File: config.mk
export PLATFORM = ihp-sg13g2
export DESIGN_NAME = i2s_master_tx_flat
export DESIGN_NICKNAME = d
export VERILOG_FILES = /design/src/rtl/i2s_pkg.sv /design/src/rtl/i2s_master_tx_if.sv /design/src/rtl/i2s_clk_gen.sv /design/src/rtl/i2s_master_tx.sv /design/src/flat_wrapper.sv
export SDC_FILE = /design/constraint.sdc
export NUM_CORES = 1
export LEC_CHECK = 0
export ABC_AREA = 1
export BUFFER_PORTS_ARGS = -buffer_cell sg13g2_buf_1
export CAP_MARGIN = 20
export CORE_UTILIZATION = 63
export DETAILED_ROUTE_END_ITERATION = 7
export PLACE_DENSITY = 0.88
export SETUP_SLACK_MARGIN = 0.3
export SYNTH_ARGS = -nofsm -noshare
export SYNTH_HDL_FRONTEND = slang
export SYNTH_SLANG_ARGS = --single-unit
export TNS_END_PERCENT = 1
File: constraint.sdc
create_clock -name clk -period 2.4 [get_ports clk]
set_input_delay 0.36 -clock clk [delete_from_list [all_inputs] [get_ports clk]]
set_output_delay 0.36 -clock clk [all_outputs]
set_load 0.02 [all_outputs]
File: src/rtl/i2s_pkg.sv
// Shared sample and stereo-pair types for the I2S transmitter slice.
package i2s_pkg;

    localparam int SAMPLE_W = 24;

    typedef logic [SAMPLE_W-1:0] sample_t;

    typedef struct packed {
        sample_t left;
        sample_t right;
    } stereo_t;

endpackage

File: src/rtl/i2s_master_tx_if.sv
// Sample stream and I2S pin bundle; master = transmitter side, slave = feeder/observer.
interface i2s_master_tx_if
    import i2s_pkg::*;
#(
    parameter int DATA_W = SAMPLE_W
) ();

    logic              s_valid;
    logic              s_ready;
    logic [DATA_W-1:0] s_left;
    logic [DATA_W-1:0] s_right;
    logic              sclk;
    logic              ws;
    logic              sd;
    logic              underrun;
    logic              frame_start;

    modport master (
        input  s_valid, s_left, s_right,
        output s_ready, sclk, ws, sd, underrun, frame_start
    );

    modport slave (
        output s_valid, s_left, s_right,
        input  s_ready, sclk, ws, sd, underrun, frame_start
    );

endinterface

File: src/rtl/i2s_clk_gen.sv
// Bit-clock divider: registered sclk plus single-cycle strobes on the clk cycle before each edge.
module i2s_clk_gen
    import i2s_pkg::*;
#(
    parameter int CLK_DIV = 4
) (
    input  logic clk,
    input  logic rst_n,
    input  logic en,
    output logic sclk,
    output logic fall,
    output logic rise
);

    localparam int            CW   = (CLK_DIV > 1) ? $clog2(CLK_DIV) : 1;
    localparam logic [CW-1:0] LAST = CW'(CLK_DIV - 1);

    logic [CW-1:0] div_cnt;
    logic          toggle;

    assign toggle = en && (div_cnt == LAST);
    assign fall   = toggle && sclk;
    assign rise   = toggle && !sclk;

    // Disabling parks sclk low so the first edge after enable is always a rise.
    always_ff @(posedge clk or negedge rst_n) begin
        if (!rst_n) begin
            div_cnt <= '0;
            sclk    <= 1'b0;
        end else if (!en) begin
            div_cnt <= '0;
            sclk    <= 1'b0;
        end else if (toggle) begin
            div_cnt <= '0;
            sclk    <= ~sclk;
        end else begin
            div_cnt <= div_cnt + CW'(1);
        end
    end

endmodule

File: src/rtl/i2s_master_tx.sv
// Philips I2S master transmitter with a one-pair holding register.
// Define I2S_TX_HOLD_LAST_EN to repeat the last pair on underrun instead of sending zeros.
module i2s_master_tx
    import i2s_pkg::*;
#(
    parameter int DATA_W  = SAMPLE_W,
    parameter int SLOT_W  = 32,
    parameter int CLK_DIV = 4
) (
    input  logic                   clk,
    input  logic                   rst_n,
    input  logic                   en,
    i2s_master_tx_if.master        bus
);

    localparam int            BW        = $clog2(2 * SLOT_W);
    localparam logic [BW-1:0] LAST_B    = BW'(2 * SLOT_W - 1);
    localparam logic [BW-1:0] WS_RISE   = BW'(SLOT_W - 1);
    localparam logic [BW-1:0] LEFT_END  = BW'(DATA_W);
    localparam logic [BW-1:0] RIGHT_BEG = BW'(SLOT_W);
    localparam logic [BW-1:0] RIGHT_END = BW'(SLOT_W + DATA_W);

    logic              fall;
    logic              rise_unused;
    logic [BW-1:0]     b;
    logic              load;
    logic              wr;
    logic              hold_empty;
    logic [DATA_W-1:0] hold_left;
    logic [DATA_W-1:0] hold_right;
    logic [DATA_W-1:0] src_left;
    logic [DATA_W-1:0] src_right;
    logic [DATA_W-1:0] left_sh;
    logic [DATA_W-1:0] right_sh;
`ifdef I2S_TX_HOLD_LAST_EN
    logic [DATA_W-1:0] last_left;
    logic [DATA_W-1:0] last_right;
`endif

    i2s_clk_gen #(
        .CLK_DIV (CLK_DIV)
    ) u_clk_gen (
        .clk   (clk),
        .rst_n (rst_n),
        .en    (en),
        .sclk  (bus.sclk),
        .fall  (fall),
        .rise  (rise_unused)
    );

    assign load        = fall && (b == '0);
    assign wr          = bus.s_valid && hold_empty;
    assign bus.s_ready = hold_empty;

    always_comb begin
        src_left  = hold_left;
        src_right = hold_right;
        if (hold_empty) begin
`ifdef I2S_TX_HOLD_LAST_EN
            src_left  = last_left;
            src_right = last_right;
`else
            src_left  = '0;
            src_right = '0;
`endif
        end
    end

    // A write landing on the load cycle is kept for the next frame; this frame underruns.
    always_ff @(posedge clk or negedge rst_n) begin
        if (!rst_n) begin
            hold_empty <= 1'b1;
            hold_left  <= '0;
            hold_right <= '0;
        end else if (wr) begin
            hold_empty <= 1'b0;
            hold_left  <= bus.s_left;
            hold_right <= bus.s_right;
        end else if (load) begin
            hold_empty <= 1'b1;
        end
    end

`ifdef I2S_TX_HOLD_LAST_EN
    always_ff @(posedge clk or negedge rst_n) begin
        if (!rst_n) begin
            last_left  <= '0;
            last_right <= '0;
        end else if (en && load) begin
            last_left  <= src_left;
            last_right <= src_right;
        end
    end
`endif

    // ws and sd change only on falling sclk so the receiver can sample on the rise.
    always_ff @(posedge clk or negedge rst_n) begin
        if (!rst_n) begin
            b               <= '0;
            bus.ws          <= 1'b0;
            bus.sd          <= 1'b0;
            bus.underrun    <= 1'b0;
            bus.frame_start <= 1'b0;
            left_sh         <= '0;
            right_sh        <= '0;
        end else begin
            bus.underrun    <= 1'b0;
            bus.frame_start <= 1'b0;
            if (!en) begin
                b      <= '0;
                bus.ws <= 1'b0;
                bus.sd <= 1'b0;
            end else if (fall) begin
                b      <= (b == LAST_B) ? '0 : b + BW'(1);
                bus.ws <= (b >= WS_RISE) && (b != LAST_B);
                if (load) begin
                    bus.frame_start <= 1'b1;
                    bus.underrun    <= hold_empty;
                    bus.sd          <= src_left[DATA_W-1];
                    left_sh         <= src_left << 1;
                    right_sh        <= src_right;
                end else if (b < LEFT_END) begin
                    bus.sd  <= left_sh[DATA_W-1];
                    left_sh <= left_sh << 1;
                end else if ((b >= RIGHT_BEG) && (b < RIGHT_END)) begin
                    bus.sd   <= right_sh[DATA_W-1];
                    right_sh <= right_sh << 1;
                end else begin
                    bus.sd <= 1'b0;
                end
            end
        end
    end

endmodule
File: src/flat_wrapper.sv
// flat-port wrapper written by rule: the top's interface ports become plain ports
module i2s_master_tx_flat import i2s_pkg::*;
#(
    parameter int DATA_W  = SAMPLE_W,
    parameter int SLOT_W  = 32,
    parameter int CLK_DIV = 4
)
  (clk, rst_n, en, bus_s_valid, bus_s_left, bus_s_right, bus_s_ready, bus_sclk, bus_ws, bus_sd, bus_underrun, bus_frame_start);
  i2s_master_tx_if #(.DATA_W(DATA_W)) bus_i ();
  input  logic clk;
  input  logic rst_n;
  input  logic en;
  input wire logic [$bits(bus_i.s_valid)-1:0] bus_s_valid;
  input wire logic [$bits(bus_i.s_left)-1:0] bus_s_left;
  input wire logic [$bits(bus_i.s_right)-1:0] bus_s_right;
  output wire logic [$bits(bus_i.s_ready)-1:0] bus_s_ready;
  output wire logic [$bits(bus_i.sclk)-1:0] bus_sclk;
  output wire logic [$bits(bus_i.ws)-1:0] bus_ws;
  output wire logic [$bits(bus_i.sd)-1:0] bus_sd;
  output wire logic [$bits(bus_i.underrun)-1:0] bus_underrun;
  output wire logic [$bits(bus_i.frame_start)-1:0] bus_frame_start;
  assign bus_i.s_valid = bus_s_valid;
  assign bus_i.s_left = bus_s_left;
  assign bus_i.s_right = bus_s_right;
  assign bus_s_ready = bus_i.s_ready;
  assign bus_sclk = bus_i.sclk;
  assign bus_ws = bus_i.ws;
  assign bus_sd = bus_i.sd;
  assign bus_underrun = bus_i.underrun;
  assign bus_frame_start = bus_i.frame_start;
  i2s_master_tx #(.DATA_W(DATA_W), .SLOT_W(SLOT_W), .CLK_DIV(CLK_DIV)) u_core (.clk(clk), .rst_n(rst_n), .en(en), .bus(bus_i));
endmodule
File: ihp-sg13g2_excerpts/config.mk
# Some lines of ihp-sg13g2/config.mk
# The design's config.mk overrides what is set with ?=.
export DONT_USE_CELLS += \
sg13g2_lgcp_1 \
sg13g2_sighold \
sg13g2_slgcp_1 \
sg13g2_dfrbp_2
export IO_PLACER_V ?= Metal2
export IO_PLACER_H ?= Metal3
export CORE_MARGIN ?= 17.5
export PLACE_DENSITY ?= 0.65
export MIN_ROUTING_LAYER    ?= Metal2
export MAX_ROUTING_LAYER    ?= Metal5
File: ihp-sg13g2_excerpts/tech.lef
# Some lines of ihp-sg13g2/lef/sg13g2_tech.lef
LAYER Metal2
  TYPE ROUTING ;
  DIRECTION VERTICAL ;
  PITCH 0.48 ;
  WIDTH 0.20 ;
END Metal2
LAYER Metal3
  TYPE ROUTING ;
  DIRECTION HORIZONTAL ;
  PITCH 0.42 ;
  WIDTH 0.20 ;
END Metal3
LAYER Metal4
  TYPE ROUTING ;
  DIRECTION VERTICAL ;
  PITCH 0.48 ;
  WIDTH 0.20 ;
END Metal4
LAYER Metal5
  TYPE ROUTING ;
  DIRECTION HORIZONTAL ;
  PITCH 0.42 ;
  WIDTH 0.20 ;
END Metal5
# Some lines of ihp-sg13g2/lef/sg13g2_stdcell.lef
SITE CoreSite
  CLASS CORE ;
  SIZE 0.48 BY 3.78 ;
END CoreSite
File: ihp-sg13g2_excerpts/setRC.tcl
# Some lines of ihp-sg13g2/setRC.tcl
# Resistance in kohm and capacitance in pF, per um of wire. Final timing uses extracted values instead.
set_layer_rc -layer Metal2 -resistance 2.53519E-03 -capacitance 1.69121E-04
set_layer_rc -layer Metal3 -resistance 1.54329E-03 -capacitance 1.82832E-04
set_layer_rc -layer Metal4 -resistance 6.31424E-04 -capacitance 1.66454E-04
set_layer_rc -layer Metal5 -resistance 6.84051E-04 -capacitance 8.57431E-05
set_wire_rc -signal -resistance 2.07259E-03 -capacitance 1.73072E-04
set_wire_rc -clock -resistance 2.48603E-03 -capacitance 1.44812E-04
File: ihp-sg13g2_excerpts/cells.lib
/* An excerpt, not the whole library; the values are those that the flow read. Cells: for some kinds
   of gate, the type with the most instances after synthesis of run 1. It also covers part of the
   worst setup path after synthesis of run 1. Delay tables are given for some arcs of that path. The
   other tables are samples, cut to their first index points. Everything else is left out. */
/* ihp-sg13g2/lib/sg13g2_stdcell_typ_1p20V_25C.lib */
library (sg13g2_stdcell_typ_1p20V_25C) {
  delay_model : table_lookup;
  capacitive_load_unit (1,pf);
  leakage_power_unit : "1pW";
  time_unit : "1ns";
  voltage_unit : "1V";
  input_threshold_pct_fall : 50;
  input_threshold_pct_rise : 50;
  nom_temperature : 25;
  nom_voltage : 1.2;
  output_threshold_pct_fall : 50;
  output_threshold_pct_rise : 50;
  slew_lower_threshold_pct_fall : 20;
  slew_lower_threshold_pct_rise : 20;
  slew_upper_threshold_pct_fall : 80;
  slew_upper_threshold_pct_rise : 80;
  operating_conditions (sg13g2_stdcell_typ_1p20V_25C) {
    process : 1;
    temperature : 25;
    voltage : 1.2;
  }
  power_lut_template (POWER_7x7ds1) {
    variable_1 : input_transition_time;
    variable_2 : total_output_net_capacitance;
  }
  lu_table_template (TIMING_DELAY_7x7ds1) {
    variable_1 : input_net_transition;
    variable_2 : total_output_net_capacitance;
  }
  power_lut_template (passive_POWER_7x1ds1) {
    variable_1 : input_transition_time;
  }
  cell (sg13g2_dfrbpq_1) {
    area : 48.9888;
    cell_leakage_power : 510.516;
    pin (Q) {
      direction : "output";
      function : "IQ";
      max_capacitance : 0.3;
    }
    pin (CLK) {
      direction : "input";
      capacitance : 0.00276968;
      rise_capacitance : 0.00296935;
      fall_capacitance : 0.00253673;
      internal_power () {
        rise_power (passive_POWER_7x1ds1) {
          index_1 ("0.0186, 0.0966, 0.174");
          values ( \
            "0.0110468, 0.0106605, 0.0106869" \
          );
        }
      }
    }
    pin (D) {
      direction : "input";
      capacitance : 0.00141962;
      rise_capacitance : 0.00140953;
      fall_capacitance : 0.00142972;
    }
    pin (RESET_B) {
      direction : "input";
      capacitance : 0.00508666;
      rise_capacitance : 0.00509659;
      fall_capacitance : 0.00507838;
    }
    ff (IQ,IQN) {
      clear : "RESET_B'";
      clocked_on : "CLK";
      next_state : "D";
    }
  }
  cell (sg13g2_mux2_1) {
    area : 18.144;
    cell_leakage_power : 246.339;
    pin (X) {
      direction : "output";
      function : "(!S*A0)+(S*A1)";
      max_capacitance : 0.3;
    }
    pin (A0) {
      direction : "input";
      capacitance : 0.00278055;
      rise_capacitance : 0.00282301;
      fall_capacitance : 0.00273808;
    }
    pin (A1) {
      direction : "input";
      capacitance : 0.00288461;
      rise_capacitance : 0.0029269;
      fall_capacitance : 0.00284232;
    }
    pin (S) {
      direction : "input";
      capacitance : 0.00505031;
      rise_capacitance : 0.00509659;
      fall_capacitance : 0.00500403;
    }
  }
  cell (sg13g2_nand2_1) {
    area : 7.2576;
    cell_leakage_power : 81.2456;
    pin (Y) {
      direction : "output";
      function : "!(A*B)";
      max_capacitance : 0.3;
      timing () {
        related_pin : "A";
        timing_sense : negative_unate;
        timing_type : combinational;
        cell_rise (TIMING_DELAY_7x7ds1) {
          index_1 ("0.0186, 0.0966, 0.174, 0.3294, 0.6408, 1.263, 2.5074");
          index_2 ("0.001, 0.0234, 0.039, 0.0648, 0.108, 0.18, 0.3");
          values ( \
            "0.022718, 0.0868603, 0.130096, 0.20142, 0.320847, 0.520133, 0.85146", \
            "0.0437056, 0.129513, 0.174291, 0.246105, 0.365471, 0.565524, 0.89649", \
            "0.0541793, 0.163308, 0.213434, 0.287968, 0.407899, 0.606988, 0.938816", \
            "0.0673349, 0.215685, 0.278617, 0.36541, 0.493274, 0.695091, 1.0268", \
            "0.0822709, 0.29173, 0.37664, 0.49014, 0.644312, 0.865312, 1.20561", \
            "0.0964593, 0.388683, 0.511224, 0.665425, 0.871485, 1.1448, 1.53076", \
            "0.10454, 0.507495, 0.681373, 0.905076, 1.19194, 1.56387, 2.05647" \
          );
        }
      }
      internal_power () {
        related_pin : "B";
        rise_power (POWER_7x7ds1) {
          index_1 ("0.0186, 0.0966, 0.174");
          index_2 ("0.001, 0.0234, 0.039");
          values ( \
            "0.00191815, 0.00206323, 0.00203896", \
            "0.00176814, 0.00192937, 0.00193448", \
            "0.00188254, 0.00186873, 0.00190522" \
          );
        }
      }
    }
    pin (A) {
      direction : "input";
      capacitance : 0.00288593;
      rise_capacitance : 0.00292764;
      fall_capacitance : 0.00284422;
    }
    pin (B) {
      direction : "input";
      capacitance : 0.00297812;
      rise_capacitance : 0.00309603;
      fall_capacitance : 0.0028602;
    }
  }
  cell (sg13g2_nor2b_1) {
    area : 9.072;
    pin (Y) {
      direction : "output";
      function : "!(A+!B_N)";
      max_capacitance : 0.3;
      timing () {
        related_pin : "A";
        timing_sense : negative_unate;
        timing_type : combinational;
        cell_rise (TIMING_DELAY_7x7ds1) {
          index_1 ("0.0186, 0.0966, 0.174, 0.3294, 0.6408, 1.263, 2.5074");
          index_2 ("0.001, 0.0234, 0.039, 0.0648, 0.108, 0.18, 0.3");
          values ( \
            "0.035322, 0.168088, 0.258256, 0.406608, 0.655046, 1.06863, 1.75833", \
            "0.0582541, 0.20336, 0.293643, 0.442558, 0.691437, 1.1055, 1.79641", \
            "0.0706163, 0.236802, 0.328509, 0.477004, 0.725775, 1.13966, 1.83025", \
            "0.0874777, 0.29499, 0.396034, 0.549591, 0.798989, 1.21307, 1.90281", \
            "0.110197, 0.382883, 0.507566, 0.682776, 0.945476, 1.363, 2.05223", \
            "0.139934, 0.503086, 0.664438, 0.88547, 1.19399, 1.64713, 2.34657", \
            "0.178388, 0.659803, 0.878622, 1.17002, 1.56731, 2.11396, 2.89765" \
          );
        }
      }
    }
    pin (A) {
      direction : "input";
      capacitance : 0.00292348;
      rise_capacitance : 0.00299738;
      fall_capacitance : 0.00284958;
    }
    pin (B_N) {
      direction : "input";
      capacitance : 0.00226593;
      rise_capacitance : 0.00229613;
      fall_capacitance : 0.00223574;
    }
  }
}
# The excerpt's cells in the synthesized netlist of run 1
[synth_cells_by_type] cell="nand2_1" n=194 area_um2=1408.0
[synth_cells_by_type] cell="dfrbpq_1" n=108 area_um2=5290.8
[synth_cells_by_type] cell="mux2_1" n=49 area_um2=889.1
[synth_cells_by_type] cell="nor2b_1" n=3 area_um2=27.2
[synth_cells_by_type] cell="types not in the excerpt (17)" n=218 area_um2=1955.9
[synth_cells_by_type] cell="all cells" n=572 area_um2=9570.9

# Cell delays on the worst setup path before layout of run 1
# No wires, ideal clock.
[synth_path_start] path_kind="register -> register" launch_clk_at_ns=0.0000
[synth_arcs] cell="dfrbpq_1" arc="CLK to Q" edge_in_out="rise to fall" input_slew_ns=0.0000 fanout=2 load_pF=0.0236 cell_delay_ns=0.2004 out_arrival_ns=0.2004
[synth_arcs] cell="buf_4" arc="A to X" edge_in_out="fall to fall" input_slew_ns=0.0791 fanout=6 load_pF=0.0227 cell_delay_ns=0.1067 out_arrival_ns=0.3072
[synth_arcs] cell="nor2_1" arc="B to Y" edge_in_out="fall to rise" input_slew_ns=0.0340 fanout=1 load_pF=0.0031 cell_delay_ns=0.0526 out_arrival_ns=0.3598
[synth_arcs] cell="nand2_1" arc="B to Y" edge_in_out="rise to fall" input_slew_ns=0.0478 fanout=1 load_pF=0.0028 cell_delay_ns=0.0523 out_arrival_ns=0.4121
[synth_arcs] cell="nor2b_1" arc="A to Y" edge_in_out="fall to rise" input_slew_ns=0.0342 fanout=1 load_pF=0.0039 cell_delay_ns=0.0572 out_arrival_ns=0.4693
[synth_arcs] cell="buf_4" arc="A to X" edge_in_out="rise to rise" input_slew_ns=0.0536 fanout=10 load_pF=0.0298 cell_delay_ns=0.1132 out_arrival_ns=0.5825
[synth_arcs] cell="nand2_2" arc="A to Y" edge_in_out="rise to fall" input_slew_ns=0.0476 fanout=2 load_pF=0.0090 cell_delay_ns=0.0545 out_arrival_ns=0.6370
[synth_arcs] cell="buf_4" arc="A to X" edge_in_out="fall to fall" input_slew_ns=0.0467 fanout=10 load_pF=0.0314 cell_delay_ns=0.0971 out_arrival_ns=0.7342
[synth_arcs] cell="buf_4" arc="A to X" edge_in_out="fall to fall" input_slew_ns=0.0393 fanout=10 load_pF=0.0284 cell_delay_ns=0.0915 out_arrival_ns=0.8256
[synth_arcs] cell="nand2_1" arc="A to Y" edge_in_out="fall to rise" input_slew_ns=0.0369 fanout=1 load_pF=0.0029 cell_delay_ns=0.0336 out_arrival_ns=0.8592
[synth_arcs] cell="nand2_1" arc="A to Y" edge_in_out="rise to fall" input_slew_ns=0.0272 fanout=1 load_pF=0.0028 cell_delay_ns=0.0406 out_arrival_ns=0.8998
[synth_arcs] cell="nand2_1" arc="A to Y" edge_in_out="fall to rise" input_slew_ns=0.0306 fanout=1 load_pF=0.0029 cell_delay_ns=0.0318 out_arrival_ns=0.9316
[synth_arcs] cell="nand2_1" arc="A to Y" edge_in_out="rise to fall" input_slew_ns=0.0414 fanout=1 load_pF=0.0014 cell_delay_ns=0.0387 out_arrival_ns=0.9703
[synth_path_end] arrival_time_ns=0.9703 t_required_ns=2.2802 path_slack_ns=1.3099

==> flow_summary_export.csv, run 1 <==
group,metric,value,unit
route,drt_wl_total,15.6,mm
global_route,grt_first_pass_wirelength,25.8,mm
clocking,cts_resized,0,
layout,drive_gt1_frac,0.0382,
setup_path,arrival,1.97,ns
floorplan,core,14900,um2
route,routed_via_density,6.03,
setup_path,crit_slowest_cell,"dfrbpq_1",
timing,period_needed,1.75,ns
power_and_ir_drop,total_power,4.60,mW
route,post_drt_wl_per_cell,22.9,um
yosys,synth.avg_cell_area,16.7,um2
setup_path,required,2.62,ns
layout,final_cells,680,
setup_path,crit_path_end_kind,"flip-flop",
global_route,grt_max_degree,17,
yosys,synth_nets,624,
global_route,grt_pass1_vias,4176,
timing,fin_tns_setup,0,ns
timing,setup_viol,0,
global_route,grt_usage,0.0894,
route,drc,0,
hold_path,hold_path_end,"u_core.hold_right[13]$_DFFE_PN0P_",
place,dp_hpwl,12.1,mm
clocking,cts.root.buffer_cell,"buf_4",
clocking,cts_setup_buffers,0,
status,violations,"fanout limit",
status,status,"finished, violations left",
place,gp_congestion,0.551,
global_route,globalRouteOverflowTotal,0,
floorplan,fp.dieH,158,um
place,io_buffer_count,57,
setup_path,regToRegStartpoint,"u_core.b[5]$_DFFE_PN0P_",
layout,nets,730,
setup_path,worstPathMaxFanout,7,
route,vias,4102,
clocking,cts_buffers,17,
setup_path,ff2ff_path_depth,11,
yosys,syn_inst,572,
timing,relSlewSlack,0.883,
route,dr.first_iter.drc_count,255,
timing,period_share,0.729,
route,antenna_left,0,
setup_path,path_buf_inv,4,
floorplan,dieArea,25000,um2
hold_path,hp-class,"in -> reg",
layout,antenna_cells,0,
clocking,clock-sinks,108,
timing,drv_fanout,1,
timing,fin_skew,0.00358,ns
hold_path,min_from,"bus_s_right[13]",
floorplan,start_util,0.644,
clocking,cts_buffer_depth,2,
power_and_ir_drop,cellPowerDensity,440,nW/um2
place,dp_cells,659,
setup_path,cp_top_family,"buffers and inverters",
clocking,clk_pin_slew,0.04,ns
route,drtPass1Iterations,4,
setup_path,r2r_slack,0.65,ns
layout,mostFrequentLayoutCell,"nand2_1",
timing,hold_viol_final,0,
setup_path,path_class,"reg -> reg",
clocking,clk_latency,0.34,ns
setup_path,crit_chain,"nor2_1, nand2_1, nor2b_1, buf_1, buf_1, buf_1, buf_1, nand3_1, nand2_1, nand2_1, nand2_1",
clocking,htree_levels,4,
yosys,synth_warnings,1,
global_route,grt_antenna_before_repair,0,
job,drv_cap,0,
floorplan,n_tap_cell,0,
power_and_ir_drop,p_leak,344,nW
floorplan,num_rows,32,
timing,final_max_slew_viol_count,0,
yosys,synth_area,9570,um2
floorplan,die_x,158,um
timing,tightestPinTransition,0.294,ns
power_and_ir_drop,peakVddDrop,0.00523,V
setup_path,crit_path_start_kind,"flip-flop",
layout,most-common-layout-cells,"nand2_1, buf_1, dfrbpq_1, nand3_1, mux2_1",
setup_path,critPathMaxStageDelay,0.25,ns
clocking,holdBufCountCts,0,
floorplan,ios,58,
layout,area_growth,9.23,%
yosys,synth-seq-cells,108,
yosys,synth-seq-area-share,0.553,
setup_path,timing.rr.end,"u_core.right_sh[20]$_DFFE_PN0P_",
hold_path,min_path_cells,2,
timing,max_freq,572,MHz
yosys,ys_types,21,
timing,rsz0062_at_grt,"false",
clocking,cts_tree,"done",
## through the flow
stage	hold slack [ns]	setup slack [ns]	cell area, um2	utilization
2_1_floorplan	0.259	1.31	9570	-
3_3_place_gp	0.275	0.774	10000	0.676
3_5_place_dp	0.282	0.659	10000	0.676
4_1_cts	0.184	0.699	10500	0.703
5_1_grt	0.171	0.555	10500	0.703
6_report	0.204	0.651	10500	0.703
## cells in the mapped netlist, drive strengths merged
library cell  instances  share of area
nor3                  4         0.0038
a21oi                 6         0.0057
buf                  40          0.048
o21ai                 5         0.0047
nand4                 1         0.0011
a22oi                 1         0.0011
inv                  32          0.019
nand2               196           0.15
nor2b                 3         0.0028
dfrbpq              108           0.55
nand3                93          0.088
nand2b               22          0.021
mux2                 49          0.093
nor2                 12         0.0099
## worst register-to-register path, stage by stage, from the launching register on
cell	delay, ns
dfrbpq_1	0.25
nor2_1	0.08
nand2_1	0.06
nor2b_1	0.23
buf_1	0.22
buf_1	0.16
buf_1	0.17
buf_1	0.17
nand3_1	0.12
nand2_1	0.07
nand2_1	0.06
nand2_1	0.05
## registers in the layout (all words and copies together), names as in the netlist
| name | cells |
|---|---|
| u_core.hold_left | 24 |
| u_core.hold_right | 24 |
| u_core.right_sh | 24 |
| u_core.left_sh | 23 |
| u_core.b | 6 |
| u_core.u_clk_gen.div_cnt | 2 |
| u_core.bus.frame_start | 1 |
| u_core.bus.s_ready | 1 |
| u_core.bus.sd | 1 |
| u_core.bus.underrun | 1 |
| u_core.u_clk_gen.sclk | 1 |
## final cells by class
cell class,count,area (um2)
clock inverter,4,21.8
inverter,32,181
fill,640,4410
clock buffer,17,392
timing repair buffer,127,927
sequential,108,5290
multi-input combinational,392,3640
## how the worst max path moves through the flow
stage	startpoint	to	slack (ns)	depth (start not counted)
after global routing	u_core.b[5]$_DFFE_PN0P_	u_core.right_sh[23]$_DFFE_PN0P_	0.55	11
after CTS	u_core.b[5]$_DFFE_PN0P_	u_core.right_sh[20]$_DFFE_PN0P_	0.70	11
after floorplan	u_core.b[5]$_DFFE_PN0P_	u_core.right_sh[20]$_DFFE_PN0P_	1.31	12
after detailed placement	en	u_core.left_sh[16]$_DFFE_PN0P_	0.66	10
after global placement	en	u_core.left_sh[11]$_DFFE_PN0P_	0.77	10
final	u_core.b[5]$_DFFE_PN0P_	u_core.right_sh[20]$_DFFE_PN0P_	0.65	11
## cell families after synthesis
logic type | share of synthesized area
flip-flops | 0.553
buffers and inverters | 0.0667
multiplexers | 0.0929
AND/OR/NAND/NOR | 0.276
AO/OA/AOI/OAI | 0.0116
## layer usage
layer	track usage	wire, um	vias up
Metal1	-	-	2137
Metal2	0.234	8270	1803
Metal3	0.132	6490	158
Metal4	0.00293	806	4
Metal5	0	17	-
## power breakdown
part | switching (mW) | internal, mW
registers | 0.143 | 2.98
clock network | 0.411 | 0.508
logic | 0.253 | 0.306
Power figures use the tool's default switching activity.
==> run 2, diff against run 1 <==
--- a/config.mk
+++ b/config.mk
@@ -8,9 +8,9 @@
 export ABC_AREA = 1
 export BUFFER_PORTS_ARGS = -buffer_cell sg13g2_buf_1
 export CAP_MARGIN = 20
-export CORE_UTILIZATION = 63
+export CORE_UTILIZATION = 58
 export DETAILED_ROUTE_END_ITERATION = 7
-export PLACE_DENSITY = 0.88
+export PLACE_DENSITY = 0.81
 export SETUP_SLACK_MARGIN = 0.3
 export SYNTH_ARGS = -nofsm -noshare
 export SYNTH_HDL_FRONTEND = slang
==> constraint.sdc (replaced) <==
create_clock -name clk -period 1.79 [get_ports clk]
set_input_delay 0.2685 -clock clk [delete_from_list [all_inputs] [get_ports clk]]
set_output_delay 0.2685 -clock clk [all_outputs]
set_load 0.02 [all_outputs]
==> run 2 against run 1 <==
The flow still finishes with violations (fanout limit). Via count fell by 1.8%. Cell count rose by 0.29%. Core utilization fell by 4.7 points. Register-to-register slack got worse by 0.26 ns. Clock skew barely moved. Sequential share of layout area fell by 0.17 points. Total power rose by 34%. Largest cell class unchanged.
==> flow_summary_export.csv, run 2 (same netlist as run 1, synthesis figures left out) <==
group,metric,value,unit
route,drtPass1Iterations,4,
setup_path,worstPathMaxFanout,8,
timing,hold_viol_final,0,
setup_path,path_class,"reg -> reg",
floorplan,n_tap_cell,0,
clocking,cts_tree,"done",
clocking,cts_buffer_depth,2,
setup_path,arrival,1.62,ns
layout,most-common-layout-cells,"nand2_1, buf_1, dfrbpq_1, nand3_1, mux2_1",
floorplan,die_x,163,um
route,dr.first_iter.drc_count,226,
clocking,clk_latency,0.33,ns
power_and_ir_drop,peakVddDrop,0.0122,V
timing,setup_viol,0,
route,post_drt_wl_per_cell,22.6,um
layout,antenna_cells,0,
clocking,holdBufCountCts,0,
floorplan,num_rows,33,
status,violations,"fanout limit",
timing,period_needed,1.40,ns
power_and_ir_drop,cellPowerDensity,587,nW/um2
timing,fin_skew,0.00352,ns
place,gp_congestion,0.532,
timing,rsz0062_at_grt,"true",
status,status,"finished, violations left",
floorplan,core,16000,um2
timing,period_share,0.782,
setup_path,required,2.01,ns
power_and_ir_drop,p_leak,400,nW
setup_path,crit_path_start_kind,"flip-flop",
clocking,cts_buffers,17,
hold_path,hp-class,"in -> reg",
layout,nets,732,
setup_path,critPathMaxStageDelay,0.22,ns
route,vias,4027,
timing,max_freq,714,MHz
global_route,grt_antenna_before_repair,0,
floorplan,ios,58,
timing,drv_fanout,1,
layout,utilization,0.656,
layout,largest_registers,"u_core.hold_left (24), u_core.hold_right (24), u_core.right_sh (24)",
setup_path,crit_chain,"nand3_1, nor2_2, nand3_1, buf_1, buf_1, nand3_1, nand2_1",
global_route,grt_pass1_vias,4212,
timing,final_max_slew_viol_count,0,
layout,area_growth,9.59,%
timing,relSlewSlack,0.883,
floorplan,fp.dieH,163,um
route,drc,0,
global_route,grt_usage,0.0816,
floorplan,dieArea,26700,um2
job,drv_cap,0,
clocking,cts.root.buffer_cell,"buf_4",
layout,mostFrequentLayoutCell,"nand2_1",
setup_path,critPathMostFrequentCell,"nand3_1",
global_route,grt_first_pass_wirelength,25.5,mm
global_route,grt_max_degree,17,
clocking,clk_pin_slew,0.04,ns
place,dp_hpwl,11.8,mm
timing,tightestPinTransition,0.293,ns
route,drt_wl_total,15.4,mm
clocking,clock-sinks,108,
layout,drive_gt1_frac,0.0440,
place,io_buffer_count,57,
floorplan,start_util,0.599,
route,antenna_left,0,
timing,fin_tns_setup,0,ns
route,routed_via_density,5.90,
global_route,globalRouteOverflowTotal,0,
setup_path,crit_slowest_cell,"nand3_1",
clocking,htree_levels,4,
setup_path,crit_path_end_kind,"flip-flop",
run 2: cell count changes in the layout (fill, tap and decap cells not counted), sizes merged:
cell / change
buf: +2
run 2: worst max-delay path, delay by kind of cell (launching register included):
| family | cells | cell delay (ns) |
|---|---|---|
| buf+inv | 2 | 0.37 |
| flops | 1 | 0.21 |
| simple gates | 5 | 0.71 |
run 2: final cells by class:
type	instances	area, um2
timing repair buffer	129	958
clock inverter	4	21.8
sequential	108	5290
clock buffer	17	392
inverter	32	181
multi-input combinational	392	3650
fill	774	5500
run 2: worst paths after layout:
| path | startpoint | end | slack, ns | depth (start not counted) |
|---|---|---|---|---|
| worst min-delay path | bus_s_left[9] | u_core.hold_left[9]$_DFFE_PN0P_ | 0.12 | 2 |
| min in group asynchronous | rst_n | u_core.hold_left[0]$_DFFE_PN0P_ | 0.21 | 1 |
| worst max register to register | u_core.u_clk_gen.div_cnt[0]$_DFF_PN0_ | u_core.right_sh[9]$_DFFE_PN0P_ | 0.39 | 7 |
| worst min register to register | u_core.u_clk_gen.div_cnt[0]$_DFF_PN0_ | u_core.u_clk_gen.div_cnt[0]$_DFF_PN0_ | 0.29 | 1 |
| worst max-delay path | u_core.u_clk_gen.div_cnt[0]$_DFF_PN0_ | u_core.right_sh[9]$_DFFE_PN0P_ | 0.39 | 7 |
| max in group asynchronous | rst_n | u_core.bus.sd$_DFFE_PN0P_ | 1.05 | 4 |
run 2: power breakdown:
part           total (mW)  internal (mW)  switching [mW]
Clock                1.23          0.681           0.551
Combinational       0.749          0.413           0.336
Sequential           4.18           3.99           0.187
Total                6.16           5.09            1.07
run 2: per-stage QoR:
stage / power (mW) / instances / hold WS, ns / setup WS, ns / cell area [um2]
detailed placement: 4.97 / 658 / 0.278 / 0.339 / 10000
CTS: 6.19 / 679 / 0.103 / 0.351 / 10500
global placement: 4.93 / 658 / 0.275 / 0.439 / 10000
global route: 6.41 / 682 / 0.0836 / 0.285 / 10500
floorplan: 4.73 / 572 / 0.259 / 0.700 / 9570
finish: 6.16 / 682 / 0.120 / 0.390 / 10500
run 2: layer usage:
metal   GRT usage  wire [um]  up-vias  part of all wire
Metal4          0        473        2             0.031
Metal5          0         24        -            0.0016
Metal3      0.126       6700       84              0.44
Metal1          -          -     2153                 -
Metal2      0.209       8200     1788              0.53
run 2: timing repair:
item / CTS / global route
resized for setup: 0 / 2
setup buffers: 0 / 3
endpoints found under the setup margin: 0 / 39
==> run 3, diff against run 2 <==
==> constraint.sdc (replaced) <==
create_clock -name clk -period 1.3 [get_ports clk]
set_input_delay 0.195 -clock clk [delete_from_list [all_inputs] [get_ports clk]]
set_output_delay 0.195 -clock clk [all_outputs]
set_load 0.02 [all_outputs]
==> run 3 against run 2 <==
Non-clock buffer count rose by 27. Routed wire length is 11% higher. Die area is the same. Hold slack got worse by 0.083 ns. Total power up 41%. First-iteration DRC count increased by 52%. Sequential power up 38%. Via count rose by 7.1%. Maximum frequency rose by 25%. The flow still finishes with violations (fanout limit). Setup slack worse by 0.21 ns. Critical path depth is 1 higher. Clock skew rose by 0.0037 ns.
==> flow_summary_export.csv, run 3 (same netlist as run 1, synthesis figures left out) <==
group,metric,value,unit
status,status,"finished, violations left",
status,violations,"fanout limit",
layout,most-common-layout-cells,"nand2_1, buf_1, dfrbpq_1, nand3_1, mux2_1",
floorplan,num_rows,33,
hold_path,min_from,"bus_s_right[13]",
setup_path,arrival,1.34,ns
clocking,cts_buffer_depth,2,
route,dr.first_iter.drc_count,344,
global_route,grt_usage,0.0891,
global_route,grt_first_pass_wirelength,27.2,mm
setup_path,r2r_slack,0.18,ns
global_route,globalRouteOverflowTotal,0,
timing,drv_fanout,1,
route,dr_wl_metal4,1.00,mm
setup_path,regToRegStartpoint,"u_core.u_clk_gen.div_cnt[1]$_DFF_PN0_",
setup_path,ff2ff_path_depth,8,
place,gp_congestion,0.531,
place,dp_hpwl,12.5,mm
route,drtPass1Iterations,6,
floorplan,dieArea,26700,um2
floorplan,die_x,163,um
timing,final_max_slew_viol_count,0,
clocking,clk_pin_slew,0.04,ns
timing,period_share,0.861,
layout,antenna_cells,0,
timing,period_needed,1.12,ns
clocking,cts_tree,"done",
setup_path,path_class,"reg -> reg",
hold_path,hold_path_end,"u_core.hold_right[13]$_DFFE_PN0P_",
global_route,grt_pass1_vias,4281,
layout,final_area,11300,um2
power_and_ir_drop,total_power,8.72,mW
place,placed_area,10300,um2
timing,fin_skew,0.00717,ns
power_and_ir_drop,p_leak,375,nW
timing,setup_viol,0,
timing,rsz0062_at_grt,"true",
setup_path,crit_path_start_kind,"flip-flop",
power_and_ir_drop,peakVddDrop,0.0207,V
clocking,holdBufCountCts,0,
setup_path,required,1.52,ns
timing,max_freq,893,MHz
timing,hold_viol_final,0,
floorplan,n_tap_cell,0,
job,drv_cap,0,
timing,hold_ws,0.0375,ns
route,drc,0,
global_route,grt_max_degree,17,
layout,drive_gt1_frac,0.133,
setup_path,worstPathMaxFanout,8,
clocking,clk_latency,0.34,ns
clocking,clock-sinks,108,
route,wl_metal3,6.88,mm
clocking,cts.root.buffer_cell,"buf_4",
setup_path,crit_path_end_kind,"flip-flop",
global_route,grt_antenna_before_repair,0,
clocking,htree_levels,4,
timing,tightestPinTransition,0.286,ns
floorplan,ios,58,
layout,area_growth,18.0,%
floorplan,start_util,0.599,
floorplan,core,16000,um2
route,routed_via_density,5.99,
route,drt_wl_total,17.1,mm
route,wl_metal2,9.26,mm
setup_path,timing.rr.end,"u_core.left_sh[2]$_DFFE_PN0P_",
timing,relSlewSlack,0.886,
hold_path,hp-class,"in -> reg",
layout,nets,759,
layout,largest_registers,"u_core.hold_left (24), u_core.hold_right (24), u_core.right_sh (24)",
clocking,cts_buffers,17,
floorplan,fp.dieH,163,um
hold_path,min_path_cells,2,
timing,fin_tns_setup,0,ns
layout,mostFrequentLayoutCell,"nand2_1",
route,vias,4313,
place,io_buffer_count,57,
route,post_drt_wl_per_cell,23.8,um
route,antenna_left,0,
power_and_ir_drop,cellPowerDensity,772,nW/um2
## run 3: changes by cell type in the layout (fill, tap and decap cells not counted), sizes merged
cell and change:
buf +38
## run 3: metrics by stage
stage,instances,utilization,setup slack [ns]
2_1_floorplan,572,-,0.249
3_3_place_gp,672,0.643,0.0884
3_5_place_dp,673,0.644,0.0352
4_1_cts,717,0.704,0.226
5_1_grt,720,0.706,0.114
6_report,720,0.706,0.181
## run 3: how the worst max path moves through the flow
stage	from	end	slack, ns	cells past startpoint
final	u_core.u_clk_gen.div_cnt[1]$_DFF_PN0_	u_core.left_sh[2]$_DFFE_PN0P_	0.18	8
after CTS	u_core.u_clk_gen.div_cnt[1]$_DFF_PN0_	u_core.left_sh[2]$_DFFE_PN0P_	0.23	8
after global routing	u_core.u_clk_gen.div_cnt[0]$_DFF_PN0_	u_core.left_sh[4]$_DFFE_PN0P_	0.11	9
after global placement	en	u_core.right_sh[22]$_DFFE_PN0P_	0.09	10
after floorplan	u_core.b[5]$_DFFE_PN0P_	u_core.right_sh[3]$_DFFE_PN0P_	0.25	12
after detailed placement	en	u_core.right_sh[14]$_DFFE_PN0P_	0.04	10
## run 3: power by group
part           total (mW)  switching [mW]  internal (mW)
Clock                1.85           0.814           1.03
Sequential           5.75           0.254           5.50
Combinational        1.11           0.489          0.623
Total                8.72            1.56           7.16
## run 3: layout make-up
class                   count  area (um2)
clock inverters             4        21.8
multi-input cells         392        3670
repair buffers            156        1640
fillers                   690        4700
clock buffers              28         472
inverters                  32         185
flip-flops and latches    108        5300
## run 3: timing repair
item / CTS / global route
endpoints found under the setup margin: 75 / 78
gates resized for setup: 67 / 3
pin swaps: 12 / 3
setup buffers: 12 / 3
## run 3: critical path, stage by stage (launching register included)
cell and delay, ns:
dfrbpq_2 0.19, nand3_1 0.11, nor2_2 0.14, buf_2 0.12, buf_8 0.09, buf_8 0.08
nand3_1 0.11, nand3_1 0.07, nand2_1 0.07
## run 3: routing by layer
layer,track usage,part of all wire,vias to the layer above
Metal1,-,-,2220
Metal4,0.00325,0.058,2
Metal5,0,0.00023,-
Metal3,0.128,0.40,167
Metal2,0.238,0.54,1924
